`config.mk`:
```
export PLATFORM = ihp-sg13g2
export DESIGN_NAME = data_mem_arbiter
export DESIGN_NICKNAME = d
export VERILOG_FILES = /design/src/rtl/dmem_pkg.sv /design/src/rtl/rr_arb2.sv /design/src/rtl/data_mem_arbiter.sv
export SDC_FILE = /design/constraint.sdc
export NUM_CORES = 1
export LEC_CHECK = 0
export ABC_AREA = 1
export BUFFER_PORTS_ARGS = -buffer_cell sg13g2_buf_4
export CORE_MARGIN = 24
export CORE_UTILIZATION = 38
export DETAILED_ROUTE_END_ITERATION = 8
export GPL_TIMING_DRIVEN = 0
export PLACE_DENSITY = 0.78
export RECOVER_POWER = 100
export SYNTH_ARGS = -nofsm -noshare
export SYNTH_HDL_FRONTEND = slang
export SYNTH_SLANG_ARGS = --single-unit
export TNS_END_PERCENT = 1
```
`constraint.sdc`:
```
create_clock -name clk -period 2.3 [get_ports clk]
set_clock_uncertainty 0.1 [all_clocks]
set_input_delay 0.115 -clock clk [delete_from_list [all_inputs] [get_ports clk]]
set_output_delay 0.115 -clock clk [all_outputs]
set_load 0.1 [all_outputs]
```
`src/rtl/dmem_pkg.sv`:
```
// -----------------------------------------------------------------------------
// dmem_pkg
//   Shared definitions for the data-memory arbiter:
//     mode_t         : the eight load/store access codes seen on mode0/mode1
//     state_t        : arbiter sequencer states
//     is_store()     : 1 for SB/SH/SW, 0 for every load code
//     access_size()  : bytes touched by an access (1, 2 or 4)
//     is_misaligned(): half-word on an odd address, word not on a 4-byte one
// -----------------------------------------------------------------------------
package dmem_pkg;

  typedef enum logic [2:0] {
    MODE_LB  = 3'b000,
    MODE_LH  = 3'b001,
    MODE_LW  = 3'b010,
    MODE_LBU = 3'b011,
    MODE_LHU = 3'b100,
    MODE_SB  = 3'b101,
    MODE_SH  = 3'b110,
    MODE_SW  = 3'b111
  } mode_t;

  typedef enum logic {
    ST_IDLE    = 1'b0,
    ST_RD_WAIT = 1'b1
  } state_t;

  function automatic logic is_store(input logic [2:0] mode);
    logic store;
    case (mode_t'(mode))
      MODE_SB, MODE_SH, MODE_SW: store = 1'b1;
      default:                   store = 1'b0;
    endcase
    return store;
  endfunction

  function automatic logic [2:0] access_size(input logic [2:0] mode);
    logic [2:0] size;
    case (mode_t'(mode))
      MODE_LH, MODE_LHU, MODE_SH: size = 3'd2;
      MODE_LW, MODE_SW:           size = 3'd4;
      default:                    size = 3'd1;
    endcase
    return size;
  endfunction

  // Only the two low address bits matter for alignment.
  function automatic logic is_misaligned(input logic [2:0] mode,
                                         input logic [1:0] addr_lo);
    logic bad;
    case (mode_t'(mode))
      MODE_LH, MODE_LHU, MODE_SH: bad = addr_lo[0];
      MODE_LW, MODE_SW:           bad = (addr_lo != 2'b00);
      default:                    bad = 1'b0;
    endcase
    return bad;
  endfunction

endpackage

```
`src/rtl/rr_arb2.sv`:
```
// -----------------------------------------------------------------------------
// rr_arb2
//   Two-input round-robin arbiter. A lone requester wins outright; on a tie
//   the port that was not granted most recently wins. The last-grant flop
//   moves on every cycle where update is high and a grant was issued.
//
//   Ports:
//     clk    : clock, rising edge
//     reset  : synchronous, active-low; last-grant pointer -> 1 so port 0
//              wins the first tie
//     req    : per-port request (already qualified by the caller)
//     update : advance the last-grant pointer with this cycle's grant
//     gnt    : one-hot grant, combinational
// -----------------------------------------------------------------------------
module rr_arb2 (
  input  logic       clk,
  input  logic       reset,
  input  logic [1:0] req,
  input  logic       update,
  output logic [1:0] gnt
);

  logic last_reg;
  logic last_next;

  // Port gi wins if it requests and either the other port is idle or the
  // other port was the one granted last time.
  genvar gi;
  generate
    for (gi = 0; gi < 2; gi++) begin : g_gnt
      assign gnt[gi] = req[gi] & (~req[1-gi] | (last_reg != 1'(gi)));
    end
  endgenerate

  // gnt is one-hot, so gnt[1] is the index of the winner.
  always_comb begin
    last_next = last_reg;
    if (update && (gnt != 2'b00)) begin
      last_next = gnt[1];
    end
  end

  always_ff @(posedge clk) begin
    if (!reset) begin
      last_reg <= 1'b1;
    end else begin
      last_reg <= last_next;
    end
  end

endmodule

```
`src/rtl/data_mem_arbiter.sv`:
```
// -----------------------------------------------------------------------------
// data_mem_arbiter
//   Arbitrates the core load/store port (port 0) and the loader/debug port
//   (port 1) onto the single data memory. One request is granted per IDLE
//   cycle; alignment and range are checked before the memory is touched.
//   Stores and rejected accesses complete in one cycle, loads take two
//   because the memory's read data is registered.
//
//   Ports:
//     clk, reset         : clock and synchronous active-low reset
//     req[1:0]           : per-port request, held until granted
//     mode0/1, addr0/1,
//     wdata0/1           : per-port access code, byte address and store data
//     gnt[1:0]           : one-hot grant, combinational (request consumed)
//     rsp_valid[1:0]     : registered one-cycle response pulse to the owner
//     rsp_err            : access was misaligned or out of range
//     rsp_rdata          : load data (0 for stores and errors)
//     mem_addr/wdata/mode,
//     mem_write/mem_read : memory controls
//     mem_rdata          : memory read data, valid the cycle after mem_read
// -----------------------------------------------------------------------------
module data_mem_arbiter
  import dmem_pkg::*;
#(
  parameter int Width     = 32,
  parameter int MEM_BYTES = 64
) (
  input  logic             clk,
  input  logic             reset,
  input  logic [1:0]       req,
  input  logic [2:0]       mode0,
  input  logic [2:0]       mode1,
  input  logic [Width-1:0] addr0,
  input  logic [Width-1:0] addr1,
  input  logic [Width-1:0] wdata0,
  input  logic [Width-1:0] wdata1,
  output logic [1:0]       gnt,
  output logic [1:0]       rsp_valid,
  output logic             rsp_err,
  output logic [Width-1:0] rsp_rdata,
  output logic [Width-1:0] mem_addr,
  output logic [Width-1:0] mem_wdata,
  output logic [2:0]       mem_mode,
  output logic             mem_write,
  output logic             mem_read,
  input  logic [Width-1:0] mem_rdata
);

  state_t           state_reg,     state_next;
  logic             owner_reg,     owner_next;
  logic [1:0]       rsp_valid_reg, rsp_valid_next;
  logic             rsp_err_reg,   rsp_err_next;
  logic [Width-1:0] rsp_rdata_reg, rsp_rdata_next;

  logic [1:0]       arb_req;
  logic [1:0]       arb_gnt;
  logic             granted;
  logic             win;
  logic [2:0]       sel_mode;
  logic [Width-1:0] sel_addr;
  logic [Width-1:0] sel_wdata;
  logic [Width:0]   end_addr;
  logic             out_of_range;
  logic             acc_err;
  logic             acc_store;

  // ---------------------------------------------------------------------------
  // Arbitration. Requests are only visible to the arbiter in IDLE and out of
  // reset, so anything raised during RD_WAIT simply waits for the next IDLE.
  // ---------------------------------------------------------------------------
  assign arb_req = ((state_reg == ST_IDLE) && reset) ? req : 2'b00;

  rr_arb2 u_arb (
    .clk    (clk),
    .reset  (reset),
    .req    (arb_req),
    .update (granted),
    .gnt    (arb_gnt)
  );

  assign granted = (arb_gnt != 2'b00);
  assign win     = arb_gnt[1];

  // ---------------------------------------------------------------------------
  // Request mux and access check for the winning port.
  // ---------------------------------------------------------------------------
  assign sel_mode  = win ? mode1  : mode0;
  assign sel_addr  = win ? addr1  : addr0;
  assign sel_wdata = win ? wdata1 : wdata0;

  // One extra bit so an address near the top of the space cannot wrap and
  // slip past the range check.
  assign end_addr     = {1'b0, sel_addr} + (Width+1)'(access_size(sel_mode));
  assign out_of_range = (end_addr > (Width+1)'(MEM_BYTES));
  assign acc_err      = out_of_range | is_misaligned(sel_mode, sel_addr[1:0]);
  assign acc_store    = is_store(sel_mode);

  // ---------------------------------------------------------------------------
  // State register
  // ---------------------------------------------------------------------------
  always_ff @(posedge clk) begin
    if (!reset) begin
      state_reg     <= ST_IDLE;
      owner_reg     <= 1'b0;
      rsp_valid_reg <= 2'b00;
      rsp_err_reg   <= 1'b0;
      rsp_rdata_reg <= '0;
    end else begin
      state_reg     <= state_next;
      owner_reg     <= owner_next;
      rsp_valid_reg <= rsp_valid_next;
      rsp_err_reg   <= rsp_err_next;
      rsp_rdata_reg <= rsp_rdata_next;
    end
  end

  // ---------------------------------------------------------------------------
  // Next-state logic, including the response registers and the load owner.
  // ---------------------------------------------------------------------------
  always_comb begin
    state_next     = state_reg;
    owner_next     = owner_reg;
    rsp_valid_next = 2'b00;
    rsp_err_next   = 1'b0;
    rsp_rdata_next = '0;
    case (state_reg)
      ST_IDLE: begin
        if (granted) begin
          if (acc_err) begin
            rsp_valid_next = win ? 2'b10 : 2'b01;
            rsp_err_next   = 1'b1;
          end else if (acc_store) begin
            rsp_valid_next = win ? 2'b10 : 2'b01;
          end else begin
            // Load: remember who asked, the data shows up next cycle.
            owner_next = win;
            state_next = ST_RD_WAIT;
          end
        end
      end
      ST_RD_WAIT: begin
        rsp_valid_next = owner_reg ? 2'b10 : 2'b01;
        rsp_rdata_next = mem_rdata;
        state_next     = ST_IDLE;
      end
      default: begin
        state_next = ST_IDLE;
      end
    endcase
  end

  // ---------------------------------------------------------------------------
  // Outputs. The memory bus carries the winner's payload only in a grant
  // cycle; a rejected access still shows its address but never strobes.
  // ---------------------------------------------------------------------------
  always_comb begin
    gnt       = arb_gnt;
    mem_addr  = '0;
    mem_wdata = '0;
    mem_mode  = 3'b000;
    mem_write = 1'b0;
    mem_read  = 1'b0;
    if (granted) begin
      mem_addr  = sel_addr;
      mem_wdata = sel_wdata;
      mem_mode  = sel_mode;
      mem_write = ~acc_err & acc_store;
      mem_read  = ~acc_err & ~acc_store;
    end
  end

  assign rsp_valid = rsp_valid_reg;
  assign rsp_err   = rsp_err_reg;
  assign rsp_rdata = rsp_rdata_reg;

endmodule

```
==> flow_summary.rst, run 1 <==
.. list-table::
   :header-rows: 1

   * - Metric
     - Value
   * - Run status
     - complete, but fails checks
   * - Violations in the final reports
     - negative setup slack
   * - Proportion of power drawn by flip-flops and latches
     - 0.428
   * - Clk network pwr share
     - 0.140
   * - Dominant synthesized flop cell
     - sg13g2_dfrbpq_1
   * - Buffer levels on the longest clock path
     - 2
   * - Initial antenna violation count
     - 0
   * - R2r endpoint
     - owner_reg$_SDFFE_PN0P_
   * - Max Slew Vio Count
     - 0
   * - Count of vias placed by the detailed router
     - 4638
   * - Post-route worst setup slack
     - -0.461 ns
   * - Clock insertion delay at the later pin of the skew report
     - 0.22 ns
   * - FP Rows
     - 31
   * - Count of cells along the worst register-to-register path
     - 21
   * - Cell types occupying the most area after synthesis
     - sg13g2_dfrbpq_1, sg13g2_o21ai_1, sg13g2_nor2_1
   * - Die outline area
     - 28200 um^2
   * - Most common library cells after synthesis
     - sg13g2_o21ai_1, sg13g2_inv_1, sg13g2_nor2_1, sg13g2_nand2_1
   * - Worst reg2reg setup slack
     - -0.28 ns
   * - Global-route Metal3 utilization
     - 0.178
   * - Number of warnings printed during yosys synthesis
     - 1
   * - Pwr per Cell Area
     - 186 nW/um^2
   * - Post-detail-place hpwl
     - 20.0 mm
   * - Fin nets
     - 1049
   * - Crit share post-route
     - 1.20
   * - # Taps
     - 0
   * - End-of-flow core utilization
     - 0.803
   * - Horizontal die dimension
     - 168 um
   * - Pleak
     - 299 nW
   * - Setup-failing EPs final
     - 7
   * - Avg Synthesized Cell Area
     - 11.9 um^2
   * - Pin count of the biggest net entering global routing
     - 9
   * - Worst setup path startpoint
     - state_reg$_SDFF_PP0_
   * - Count of max-cap constraint violations
     - 0
   * - Pint
     - 1.42 mW
   * - Vertical extent of the die
     - 168 um
   * - Routability Congestion
     - 0.622
   * - Distinct cell type count of the synthesized netlist
     - 28
   * - Number of failing hold endpoints at the final stage
     - 0
   * - Kind of start point of the critical path
     - flop
   * - Total inserted antenna cells
     - 0
   * - Biggest area consumer among synthesized cells
     - sg13g2_dfrbpq_1
   * - Number of violations reported at the end of detailed-routing iteration 0
     - 236
   * - Share of the synthesized area in the top cell type
     - 0.340
   * - Total gr overflow
     - 0
   * - RSZ-0062 raised after global routing
     - true
   * - GR Layer Usage Metal4
     - 0
   * - Number of I/O pins
     - 276
   * - Largest stage delay, worst path
     - 0.22 ns
   * - Number of flip-flops in the largest register
     - 32
   * - Effective utilization at floorplan
     - 0.390
   * - Antenna Violating Nets Remaining
     - 0
   * - Max-slew headroom at the worst pin
     - 0.816
   * - Sequential cell area fraction in the yosys report
     - 0.340
   * - Average wire per cell in the routed design
     - 30.1 um
   * - Post-synth design cell area
     - 5470 um^2
   * - Cell Count, Final, Fillers Out
     - 879
   * - Arrival time at the worst endpoint
     - 2.55 ns
   * - Busiest metal layer after global routing
     - Metal2
   * - IR drop worst, VDD
     - 0.00498 V
   * - Core region area
     - 14000 um^2
   * - Type of element capturing the critical path
     - output port
   * - First-pass detailed-route iteration total
     - 5
   * - CTS tree
     - done
   * - Switching power share of the total
     - 0.321
   * - H-tree depth
     - 3
   * - Growth of design area from synthesis to finish
     - 106%
   * - Most numerous cell in the Yosys netlist
     - sg13g2_o21ai_1
   * - Net switching power
     - 0.673 mW
   * - GRT Util Overall
     - 0.119
   * - Wire length of the first global-routing pass
     - 36.6 mm
   * - Via count normalized by instance count
     - 5.28
   * - Share of final-layout standard cells stronger than drive strength 1
     - 0.354
   * - CTS root buf
     - sg13g2_buf_4
   * - Vias in the first global route
     - 4514
   * - Number of buffers inserted by port buffering
     - 274
   * - Minimum period implied by the final worst setup slack
     - 2.76 ns
   * - Post-placement cell count
     - 796
   * - Worst setup path endpoint
     - mem_read
   * - Wire length reported by the detailed router
     - 26.4 mm
   * - Setup CP Type
     - flop to output port
   * - Worst reg2reg startpoint
     - state_reg$_SDFF_PP0_
   * - Power share of the combinational group
     - 0.432
   * - CTS Buf Count
     - 9
   * - Number of flip-flops and latches in the synthesized netlist
     - 38
   * - Post-route worst hold slack
     - 0.0527 ns
   * - Clock slew at reported path FFs
     - 0.04 ns
   * - Maximum net fanout on the critical path
     - 5
   * - Gate count of the mapped netlist
     - 460
   * - Ordered cell list for the critical path
     - nor2_2, nand3_1, buf_4, buf_8, buf_16, buf_16, buf_16, buf_8, mux2_1, inv_1, nor2_1, nand4_1, nor3_2, nand4_1, xnor2_1, nand2_2, nor3_2, nand3_1, inv_1, buf_8
   * - Pins over their fanout limit
     - 0
   * - Global routing Metal2 resource utilization
     - 0.312
   * - Setup TNS
     - -1.99 ns
   * - Transition time at the pin with the least slew margin
     - 0.460 ns
   * - Slowest-stage cell, CP
     - sg13g2_nand4_1
   * - WP data required
     - 2.09 ns
   * - Max frequency
     - 0.362 GHz
   * - Final routed DRC violation total
     - 0
   * - CTS sink cnt
     - 38
   * - Worst min-delay path category
     - input port to flop
routing by layer:
layer	vias up	routed length [um]
Metal3	148	11100
Metal5	-	0
Metal4	0	935
Metal2	2192	14400
Metal1	2298	-
layout make-up:
cell class / instances / area [um^2]
buffer: 28 / 381
clock buffer: 9 / 131
clock inverter: 2 / 10.9
fill: 582 / 2760
inverter: 60 / 334
multi-input combinational: 333 / 3160
sequential: 38 / 1870
tie: 38 / 276
timing repair buffer: 371 / 5090
cell usage in the layout (no fill, tap or decap), types with 6 or more instances in the layout:
| cell | instances |
|---|---|
| sg13g2_a21oi_1 | 15 |
| sg13g2_a21oi_2 | 24 |
| sg13g2_buf_1 | 121 |
| sg13g2_buf_16 | 8 |
| sg13g2_buf_2 | 21 |
| sg13g2_buf_4 | 185 |
| sg13g2_buf_8 | 40 |
| sg13g2_dfrbpq_1 | 36 |
| sg13g2_dlygate4sd3_1 | 33 |
| sg13g2_inv_1 | 60 |
| sg13g2_nand2_1 | 39 |
| sg13g2_nand2_2 | 10 |
| sg13g2_nand2b_1 | 33 |
| sg13g2_nand3_1 | 17 |
| sg13g2_nand4_1 | 12 |
| sg13g2_nor2_1 | 48 |
| sg13g2_nor2_2 | 6 |
| sg13g2_nor2b_1 | 38 |
| sg13g2_nor3_2 | 8 |
| sg13g2_o21ai_1 | 65 |
| sg13g2_tiehi | 38 |
repair_timing:
| action | CTS | global route |
|---|---|---|
| resized for setup | 84 | 39 |
| pin swaps | 11 | 18 |
| setup buffers | 26 | 13 |
| setup endpoints to repair | 52 | 37 |
| hold buffers | 33 | 0 |
| hold endpoints to repair | 34 | 0 |
through the flow:
step | area (um^2) | power [mW] | worst slack [ns]
after detailed placement | 9900 | 1.68 | -1.08
after CTS | 11400 | 2.08 | -0.495
after global routing | 11200 | 2.17 | -0.655
after global placement | 9720 | 1.66 | -0.322
final | 11200 | 2.09 | -0.461
after floorplan | 5740 | 1.37 | -0.217
how the worst min path moves through the flow:
stage	startpoint	end	slack, ns	depth (start not counted)
global route	req[0]	rsp_valid[0]$_SDFF_PN0_	0.06	5
global placement	owner_reg$_SDFFE_PN0P_	rsp_valid[0]$_SDFF_PN0_	0.16	1
floorplan	reset	u_arb.last_reg$_SDFFE_PN1P_	0.1	1
finish	req[0]	rsp_valid[0]$_SDFF_PN0_	0.05	5
CTS	req[0]	rsp_valid[0]$_SDFF_PN0_	0.06	5
detailed placement	owner_reg$_SDFFE_PN0P_	rsp_valid[0]$_SDFF_PN0_	0.16	1
power groups by stage:
| stage | Combinational [mW] | Sequential (mW) | Clock (mW) |
|---|---|---|---|
| floorplan | 0.449 | 0.917 | 0 |
| global placement | 0.752 | 0.907 | 0 |
| detailed placement | 0.772 | 0.907 | 0 |
| CTS | 0.888 | 0.897 | 0.295 |
| global route | 0.947 | 0.895 | 0.327 |
| finish | 0.904 | 0.896 | 0.294 |
critical path, delay by kind of cell, from the launching register on:
family / cells / cell delay (ns)
xor gates and xnor gates: 1 / 0.11
muxes: 1 / 0.15
buffers and inverters: 9 / 0.76
and+or+nand+nor: 9 / 1.13
DFF: 1 / 0.19
cells by family (layout without fill, tap and decap cells):
group                  Yosys count  in the layout  share of synthesized area
AO/OA/AOI/OAI                  104            104                      0.173
XOR/XNOR                         4              4                     0.0106
buffers and inverters           88            470                      0.118
flip-flops                      38             38                      0.340
multiplexers                     1              1                    0.00332
other                            1             38                    0.00133
AND/OR/NAND/NOR                224            224                      0.354
Power figures use the tool's default switching activity.
==> inputs of run 2 (changes only) <==
--- a/config.mk
+++ b/config.mk
@@ -11,7 +11,7 @@
 export CORE_UTILIZATION = 38
 export DETAILED_ROUTE_END_ITERATION = 8
 export GPL_TIMING_DRIVEN = 0
-export PLACE_DENSITY = 0.78
+export PLACE_DENSITY = 0.81
 export RECOVER_POWER = 100
 export SYNTH_ARGS = -nofsm -noshare
 export SYNTH_HDL_FRONTEND = slang
==> run 2 against run 1 <==
- the run still ends with negative setup slack unresolved
- worst setup slack lost 0.034 ns
- first-iteration DRC count shrank 4.7%
- largest power group unchanged
- cell area grew 2.3%
- sequential power is essentially flat
- via count shrank 1.6%
- largest cell class unchanged
- combinational power grew 2%
==> flow_summary.rst, run 2 (synthesis gave the netlist of run 1 again) <==
.. list-table::
   :header-rows: 1

   * - Metric
     - Value
   * - Run status
     - complete, but fails checks
   * - Violations in the final reports
     - negative setup slack
   * - R2r endpoint
     - rsp_valid[0]$_SDFF_PN0_
   * - Total gr overflow
     - 0 (unchanged)
   * - Pleak
     - 290 nW (-2.9%)
   * - Number of failing hold endpoints at the final stage
     - 0 (unchanged)
   * - Minimum period implied by the final worst setup slack
     - 2.79 ns (+0.0336 ns)
   * - Count of vias placed by the detailed router
     - 4565 (-1.6%)
   * - Length of routed Metal4 wiring
     - 692 um (-26%)
   * - Largest stage delay, worst path
     - 0.19 ns (-0.03 ns)
   * - Worst min-delay path category
     - input port to flop
   * - Area of all sequential standard cells
     - 1870 um^2 (unchanged)
   * - Setup-failing EPs final
     - 7 (unchanged)
   * - Count of cells along the worst register-to-register path
     - 29 (+38%)
   * - Count of max-cap constraint violations
     - 0 (unchanged)
   * - Most frequent cell on the critical path
     - sg13g2_buf_16
   * - Total power
     - 2.12 mW (+1.2%)
   * - Kind of start point of the critical path
     - flop
   * - Sum of routed wire segments on Metal2
     - 14.3 mm (-0.18%)
   * - H-tree depth
     - 3 (unchanged)
   * - Worst Hold Launch
     - req[0]
   * - Crit path buffers/inverters
     - 12 (+3)
   * - Family with the most delay on the worst path
     - simple AND/OR/NAND/NOR gates
   * - Number of buffers inserted by port buffering
     - 274 (unchanged)
   * - Core region area
     - 14000 um^2 (unchanged)
   * - Slowest-stage cell, CP
     - sg13g2_dfrbpq_2
   * - Worst reg2reg startpoint
     - state_reg$_SDFF_PP0_
   * - Pwr per Cell Area
     - 184 nW/um^2 (-1.1%)
   * - # Taps
     - 0 (unchanged)
   * - Number of flip-flops in the largest register
     - 32 (unchanged)
   * - Metal3 Wirelength
     - 11.5 mm (+3.3%)
   * - Antenna Violating Nets Remaining
     - 0 (unchanged)
   * - Post-placement cell count
     - 796 (unchanged)
   * - Buffer levels on the longest clock path
     - 2 (unchanged)
   * - Routability Congestion
     - 0.615 (-1.1%)
   * - Final routed DRC violation total
     - 0 (unchanged)
   * - Horizontal die dimension
     - 168 um (unchanged)
   * - Pins over their fanout limit
     - 0 (unchanged)
   * - Share of final-layout standard cells stronger than drive strength 1
     - 0.360 (+0.00628)
   * - Commonest cells after routing, fill and taps aside
     - sg13g2_buf_4, sg13g2_buf_1, sg13g2_o21ai_1
   * - Crit share post-route
     - 1.22 (+0.0146)
   * - Number of violations reported at the end of detailed-routing iteration 0
     - 225 (-4.7%)
   * - Die outline area
     - 28200 um^2 (unchanged)
   * - Total inserted antenna cells
     - 0 (unchanged)
   * - Initial antenna violation count
     - 0 (unchanged)
   * - Number of I/O pins
     - 276 (unchanged)
   * - Hold Path End
     - rsp_valid[0]$_SDFF_PN0_
   * - Type of element capturing the critical path
     - output port
   * - Pre-CTS WS
     - -1.11 ns (-0.0246 ns)
   * - IR drop worst, VDD
     - 0.00691 V (+39%)
   * - GRT Util Overall
     - 0.117 (-0.00191)
   * - Average wire per cell in the routed design
     - 29.6 um (-1.6%)
   * - Clock insertion delay at the later pin of the skew report
     - 0.22 ns (about the same)
   * - Max frequency
     - 0.358 GHz (-1.2%)
   * - Worst Hold Path Cells
     - 5 (unchanged)
   * - Effective utilization at floorplan
     - 0.390 (unchanged)
   * - Transition time at the pin with the least slew margin
     - 0.466 ns (+0.00601 ns)
   * - Vias in the first global route
     - 4658 (+3.2%)
   * - Leading cell type in the layout, fill and taps excluded
     - sg13g2_buf_4
   * - Pin count of the biggest net entering global routing
     - 9 (unchanged)
   * - Max Slew Vio Count
     - 0 (unchanged)
   * - Setup CP Type
     - flop to output port
   * - Worst setup path startpoint
     - state_reg$_SDFF_PP0_
   * - CTS tree
     - done
   * - CTS Buf Count
     - 9 (unchanged)
   * - Fill cell count
     - 549 (-5.7%)
   * - Worst reg2reg setup slack
     - -0.44 ns (-0.16 ns)
   * - Maximum net fanout on the critical path
     - 4 (-1)
   * - CTS root buf
     - sg13g2_buf_4
   * - Max-slew headroom at the worst pin
     - 0.814 (-0.00240)
   * - Vertical extent of the die
     - 168 um (unchanged)
   * - WP data required
     - 2.09 ns (about the same)
   * - Multi-input gate area in the final layout
     - 3190 um^2 (+0.98%)
   * - Via count normalized by instance count
     - 5.09 (-3.5%)
   * - Wire length reported by the detailed router
     - 26.5 mm (+0.37%)
   * - Post-detail-place hpwl
     - 20.2 mm (+0.80%)
   * - Clock slew at reported path FFs
     - 0.04 ns (about the same)
   * - Wire length of the first global-routing pass
     - 36.2 mm (-1.2%)
   * - FP Rows
     - 31 (unchanged)
   * - CTS sink cnt
     - 38 (unchanged)
   * - RSZ-0062 raised after global routing
     - true
   * - Fin nets
     - 1067 (+1.7%)
   * - Cell Count, Final, Fillers Out
     - 897 (+2.0%)
   * - Growth of design area from synthesis to finish
     - 110%
   * - First-pass detailed-route iteration total
     - 4 (-1)
   * - Arrival time at the worst endpoint
     - 2.58 ns (+0.03 ns)
   * - Post-route worst setup slack
     - -0.495 ns (-0.0336 ns)
==> run 2: changes by cell type in the layout (fill, tap and decap cells not counted), sizes merged <==
cell,delta
buf,+18
==> run 2: report_power, final <==
group,internal [mW],switching (mW)
clock,0.146,0.157
combinational,0.393,0.528
sequential,0.895,0.00112
total,1.43,0.686
==> run 2: how the worst max path moves through the flow <==
stage | slack [ns] | end | depth (start not counted)
after floorplan | -0.22 | mem_write | 17
after global placement | -0.35 | mem_read | 23
after detailed placement | -1.11 | mem_read | 24
after CTS | -0.49 | mem_write | 25
after global routing | -0.72 | mem_read | 25
final | -0.49 | mem_read | 25
==> run 2: cell type report <==
type / instances / area share
timing repair buffer: 389 / 0.456
clock inverter: 2 / 0.000946
sequential: 38 / 0.162
clock buffer: 9 / 0.0114
multi-input combinational: 333 / 0.277
inverter: 60 / 0.0292
tie: 38 / 0.0240
buffer: 28 / 0.0388
==> run 2: stage by stage <==
stage | instance area, um^2 | utilization | hold slack (ns) | TNS, ns
finish | 11500 | 0.821 | 0.0734 | -2.78
global route | 11500 | 0.821 | 0.0870 | -4.83
CTS | 11400 | 0.816 | 0.0469 | -4.30
detailed placement | 9900 | 0.707 | 0.170 | -33.58
global placement | 9720 | 0.694 | 0.163 | -1.44
floorplan | 5740 | - | 0.0997 | -0.329
==> run 2: worst register-to-register path, delay by kind of cell (launching register included) <==
kind / cells / stage delay, ns
flops: 1 / 0.19
compound gates: 2 / 0.18
buf+inv: 14 / 1.06
simple gates: 13 / 1.08
==> run 2: routing by layer <==
metal,part of all wire,vias to the layer above,GRT usage
Metal2,0.54,2105,0.293
Metal5,0,-,0
Metal4,0.026,0,0.00349
Metal1,-,2335,-
Metal3,0.43,125,0.184
==> run 2: repair_timing <==
| action | 4_1_cts | 5_1_grt |
|---|---|---|
| setup buffers | 39 | 23 |
| pin swaps | 12 | 30 |
| hold endpoints to repair | 34 | 0 |
| hold buffers | 33 | 0 |
| resized for setup | 76 | 68 |
| endpoints found under the setup margin | 52 | 42 |
==> inputs of run 3 (changes only) <==
--- a/config.mk
+++ b/config.mk
@@ -13,6 +13,7 @@
 export GPL_TIMING_DRIVEN = 0
 export PLACE_DENSITY = 0.81
 export RECOVER_POWER = 100
+export REMOVE_ABC_BUFFERS = 1
 export SYNTH_ARGS = -nofsm -noshare
 export SYNTH_HDL_FRONTEND = slang
 export SYNTH_SLANG_ARGS = --single-unit
==> run 3 against run 2 <==
- the flow still finishes with violations (negative setup slack)
- maximum frequency is 4.9% lower
- die area stayed put
- count of clock-buffer cells in the layout stayed put
- global-route usage is 0.72 points higher
- first-iteration DRC count is 68% higher
- clock power is 3% higher
- sequential cell count stayed put
- cell area is 6.5% lower
- non-clock buffer count is 7 lower
- via count is 2.4% higher
- critical path depth is 1 higher
==> flow_summary.rst, run 3 (synthesis gave the netlist of run 1 again) <==
.. list-table::
   :header-rows: 1

   * - Metric
     - Value
   * - Run status
     - complete, but fails checks
   * - Violations in the final reports
     - negative setup slack
   * - Growth of design area from synthesis to finish
     - 96.8%
   * - End-of-flow core utilization
     - 0.768 (-0.0531)
   * - Vias in the first global route
     - 4597 (-1.3%)
   * - Wire length of the first global-routing pass
     - 37.9 mm (+4.8%)
   * - Worst Hold Path Cells
     - 5 (unchanged)
   * - Pwr per Cell Area
     - 191 nW/um^2 (+3.7%)
   * - Antenna Violating Nets Remaining
     - 0 (unchanged)
   * - Count of vias placed by the detailed router
     - 4674 (+2.4%)
   * - Count of cells along the worst register-to-register path
     - 28 (-3.4%)
   * - Leading cell type in the layout, fill and taps excluded
     - sg13g2_buf_4
   * - Setup TNS
     - -3.25 ns (-0.473 ns)
   * - Crit share post-route
     - 1.28 (+0.0632)
   * - Final routed DRC violation total
     - 0 (unchanged)
   * - Type of element capturing the critical path
     - output port
   * - Worst reg2reg setup slack
     - -0.51 ns (-0.07 ns)
   * - CTS Buf Count
     - 9 (unchanged)
   * - Fin nets
     - 1060 (-0.66%)
   * - Cell Count, Final, Fillers Out
     - 890 (-0.78%)
   * - Routability Congestion
     - 0.676 (+10%)
   * - Post-DP Area
     - 9710 um^2 (-2.0%)
   * - Share of final-layout standard cells stronger than drive strength 1
     - 0.320 (-0.0399)
   * - Count of max-cap constraint violations
     - 0 (unchanged)
   * - WP data required
     - 2.09 ns (about the same)
   * - Total power
     - 2.06 mW (-3.0%)
   * - CTS sink cnt
     - 38 (unchanged)
   * - Commonest cells after routing, fill and taps aside
     - sg13g2_buf_4, sg13g2_buf_1, sg13g2_o21ai_1
   * - Worst min-delay path category
     - input port to flop
   * - Setup-failing EPs final
     - 7 (unchanged)
   * - CTS tree
     - done
   * - Clock insertion delay at the later pin of the skew report
     - 0.22 ns (about the same)
   * - Max frequency
     - 0.340 GHz (-4.9%)
   * - Worst reg2reg startpoint
     - state_reg$_SDFF_PP0_
   * - Horizontal die dimension
     - 168 um (unchanged)
   * - IR drop worst, VDD
     - 0.00499 V (-28%)
   * - Number of flip-flops in the largest register
     - 32 (unchanged)
   * - Total inserted antenna cells
     - 0 (unchanged)
   * - Hold Path End
     - rsp_valid[0]$_SDFF_PN0_
   * - Pre-CTS WS
     - -1.11 ns (-0.00151 ns)
   * - Die outline area
     - 28200 um^2 (unchanged)
   * - FP Rows
     - 31 (unchanged)
   * - Minimum period implied by the final worst setup slack
     - 2.94 ns (+0.145 ns)
   * - Pleak
     - 308 nW (+6.1%)
   * - # Taps
     - 0 (unchanged)
   * - Number of failing hold endpoints at the final stage
     - 0 (unchanged)
   * - Arrival time at the worst endpoint
     - 2.73 ns (+0.15 ns)
   * - Post-route worst setup slack
     - -0.640 ns (-0.145 ns)
   * - Kind of start point of the critical path
     - flop
   * - First-pass detailed-route iteration total
     - 5 (+1)
   * - Effective utilization at floorplan
     - 0.390 (unchanged)
   * - Clock slew at reported path FFs
     - 0.04 ns (about the same)
   * - Max-slew headroom at the worst pin
     - 0.797 (-0.0170)
   * - H-tree depth
     - 3 (unchanged)
   * - Pins over their fanout limit
     - 0 (unchanged)
   * - Pin count of the biggest net entering global routing
     - 9 (unchanged)
   * - Initial antenna violation count
     - 0 (unchanged)
   * - CTS root buf
     - sg13g2_buf_4
   * - Post-placement cell count
     - 784 (-1.5%)
   * - Vertical extent of the die
     - 168 um (unchanged)
   * - R2r endpoint
     - owner_reg$_SDFFE_PN0P_
   * - Number of I/O pins
     - 276 (unchanged)
   * - RSZ-0062 raised after global routing
     - true
   * - Number of buffers inserted by port buffering
     - 275 (+0.36%)
   * - Maximum net fanout on the critical path
     - 8 (+4)
   * - Worst Hold Launch
     - req[0]
   * - GRT Util Overall
     - 0.124 (+0.00719)
   * - Buffer levels on the longest clock path
     - 2 (unchanged)
   * - Total gr overflow
     - 0 (unchanged)
   * - Fill cell count
     - 637 (+16%)
   * - Via count normalized by instance count
     - 5.25 (+3.2%)
   * - Setup CP Type
     - flop to output port
   * - Transition time at the pin with the least slew margin
     - 0.509 ns (+0.0427 ns)
   * - Average wire per cell in the routed design
     - 30.3 um (+2.5%)
   * - Wire length reported by the detailed router
     - 27.0 mm (+1.7%)
   * - Number of violations reported at the end of detailed-routing iteration 0
     - 377 (+68%)
   * - Total non-filler cell area in the finished layout
     - 10800 um^2 (-6.5%)
   * - Core region area
     - 14000 um^2 (unchanged)
   * - Post-detail-place hpwl
     - 20.9 mm (+3.8%)
   * - Max Slew Vio Count
     - 0 (unchanged)
   * - Post-route worst hold slack
     - 0.0687 ns (-0.00469 ns)
[run 3: worst max-delay path, cell delays in order, from the launching register on]
cell,delay [ns]
sg13g2_dfrbpq_2,0.19
sg13g2_nor2_2,0.06
sg13g2_nand3_1,0.12
sg13g2_buf_4,0.12
sg13g2_buf_8,0.08
sg13g2_buf_16,0.07
sg13g2_buf_16,0.07
sg13g2_buf_16,0.07
sg13g2_nand2b_1,0.04
sg13g2_nand2_2,0.07
sg13g2_nand2_2,0.05
sg13g2_nand3_1,0.12
sg13g2_nand2_2,0.06
sg13g2_nand2_2,0.06
sg13g2_nand2_2,0.04
sg13g2_nand4_1,0.21
sg13g2_nor3_2,0.14
sg13g2_buf_1,0.11
sg13g2_nand2_2,0.05
sg13g2_nand2_2,0.04
sg13g2_nand3_1,0.10
sg13g2_nor2_2,0.08
sg13g2_nand2_2,0.06
sg13g2_nor3_2,0.13
sg13g2_nand3_1,0.14
sg13g2_inv_1,0.08
sg13g2_buf_8,0.12
[run 3: metal layers]
metal   routed length (um)  vias to the layer above  GRT usage
Metal2               14000                     2171      0.317
Metal4                 913                        6    0.00111
Metal5                  48                        -          0
Metal1                   -                     2322          -
Metal3               12000                      175      0.193
[run 3: how the worst max path moves through the flow]
stage | from | to | slack [ns] | cells past startpoint
global placement | reset | mem_read | -4.16 | 17
global route | state_reg$_SDFF_PP0_ | mem_read | -0.90 | 26
finish | state_reg$_SDFF_PP0_ | mem_read | -0.64 | 26
detailed placement | reset | mem_read | -1.11 | 22
CTS | state_reg$_SDFF_PP0_ | mem_read | -0.62 | 23
floorplan | state_reg$_SDFF_PP0_ | mem_write | -3.37 | 14
[run 3: repair_timing]
item / in CTS / in global routing
hold buffers: 33 / 0
resized for setup: 64 / 33
endpoints found under the setup margin: 30 / 23
hold endpoints to repair: 34 / 0
pin swaps: 17 / 16
setup buffers: 55 / 15
[run 3: final cells by class]
| type | count | area [um^2] | area share |
|---|---|---|---|
| clock buffer | 9 | 131 | 0.0121 |
| clock inverter | 2 | 10.9 | 0.00101 |
| inverter | 60 | 336 | 0.0312 |
| multi-input combinational | 333 | 3120 | 0.290 |
| sequential | 38 | 1870 | 0.173 |
| tie | 38 | 276 | 0.0256 |
| timing repair buffer | 410 | 5030 | 0.467 |
[run 3: where the power goes]
group	switching [mW]	internal [mW]
sequential	0.00110	0.894
combinational	0.512	0.336
clock	0.166	0.146
total	0.679	1.38
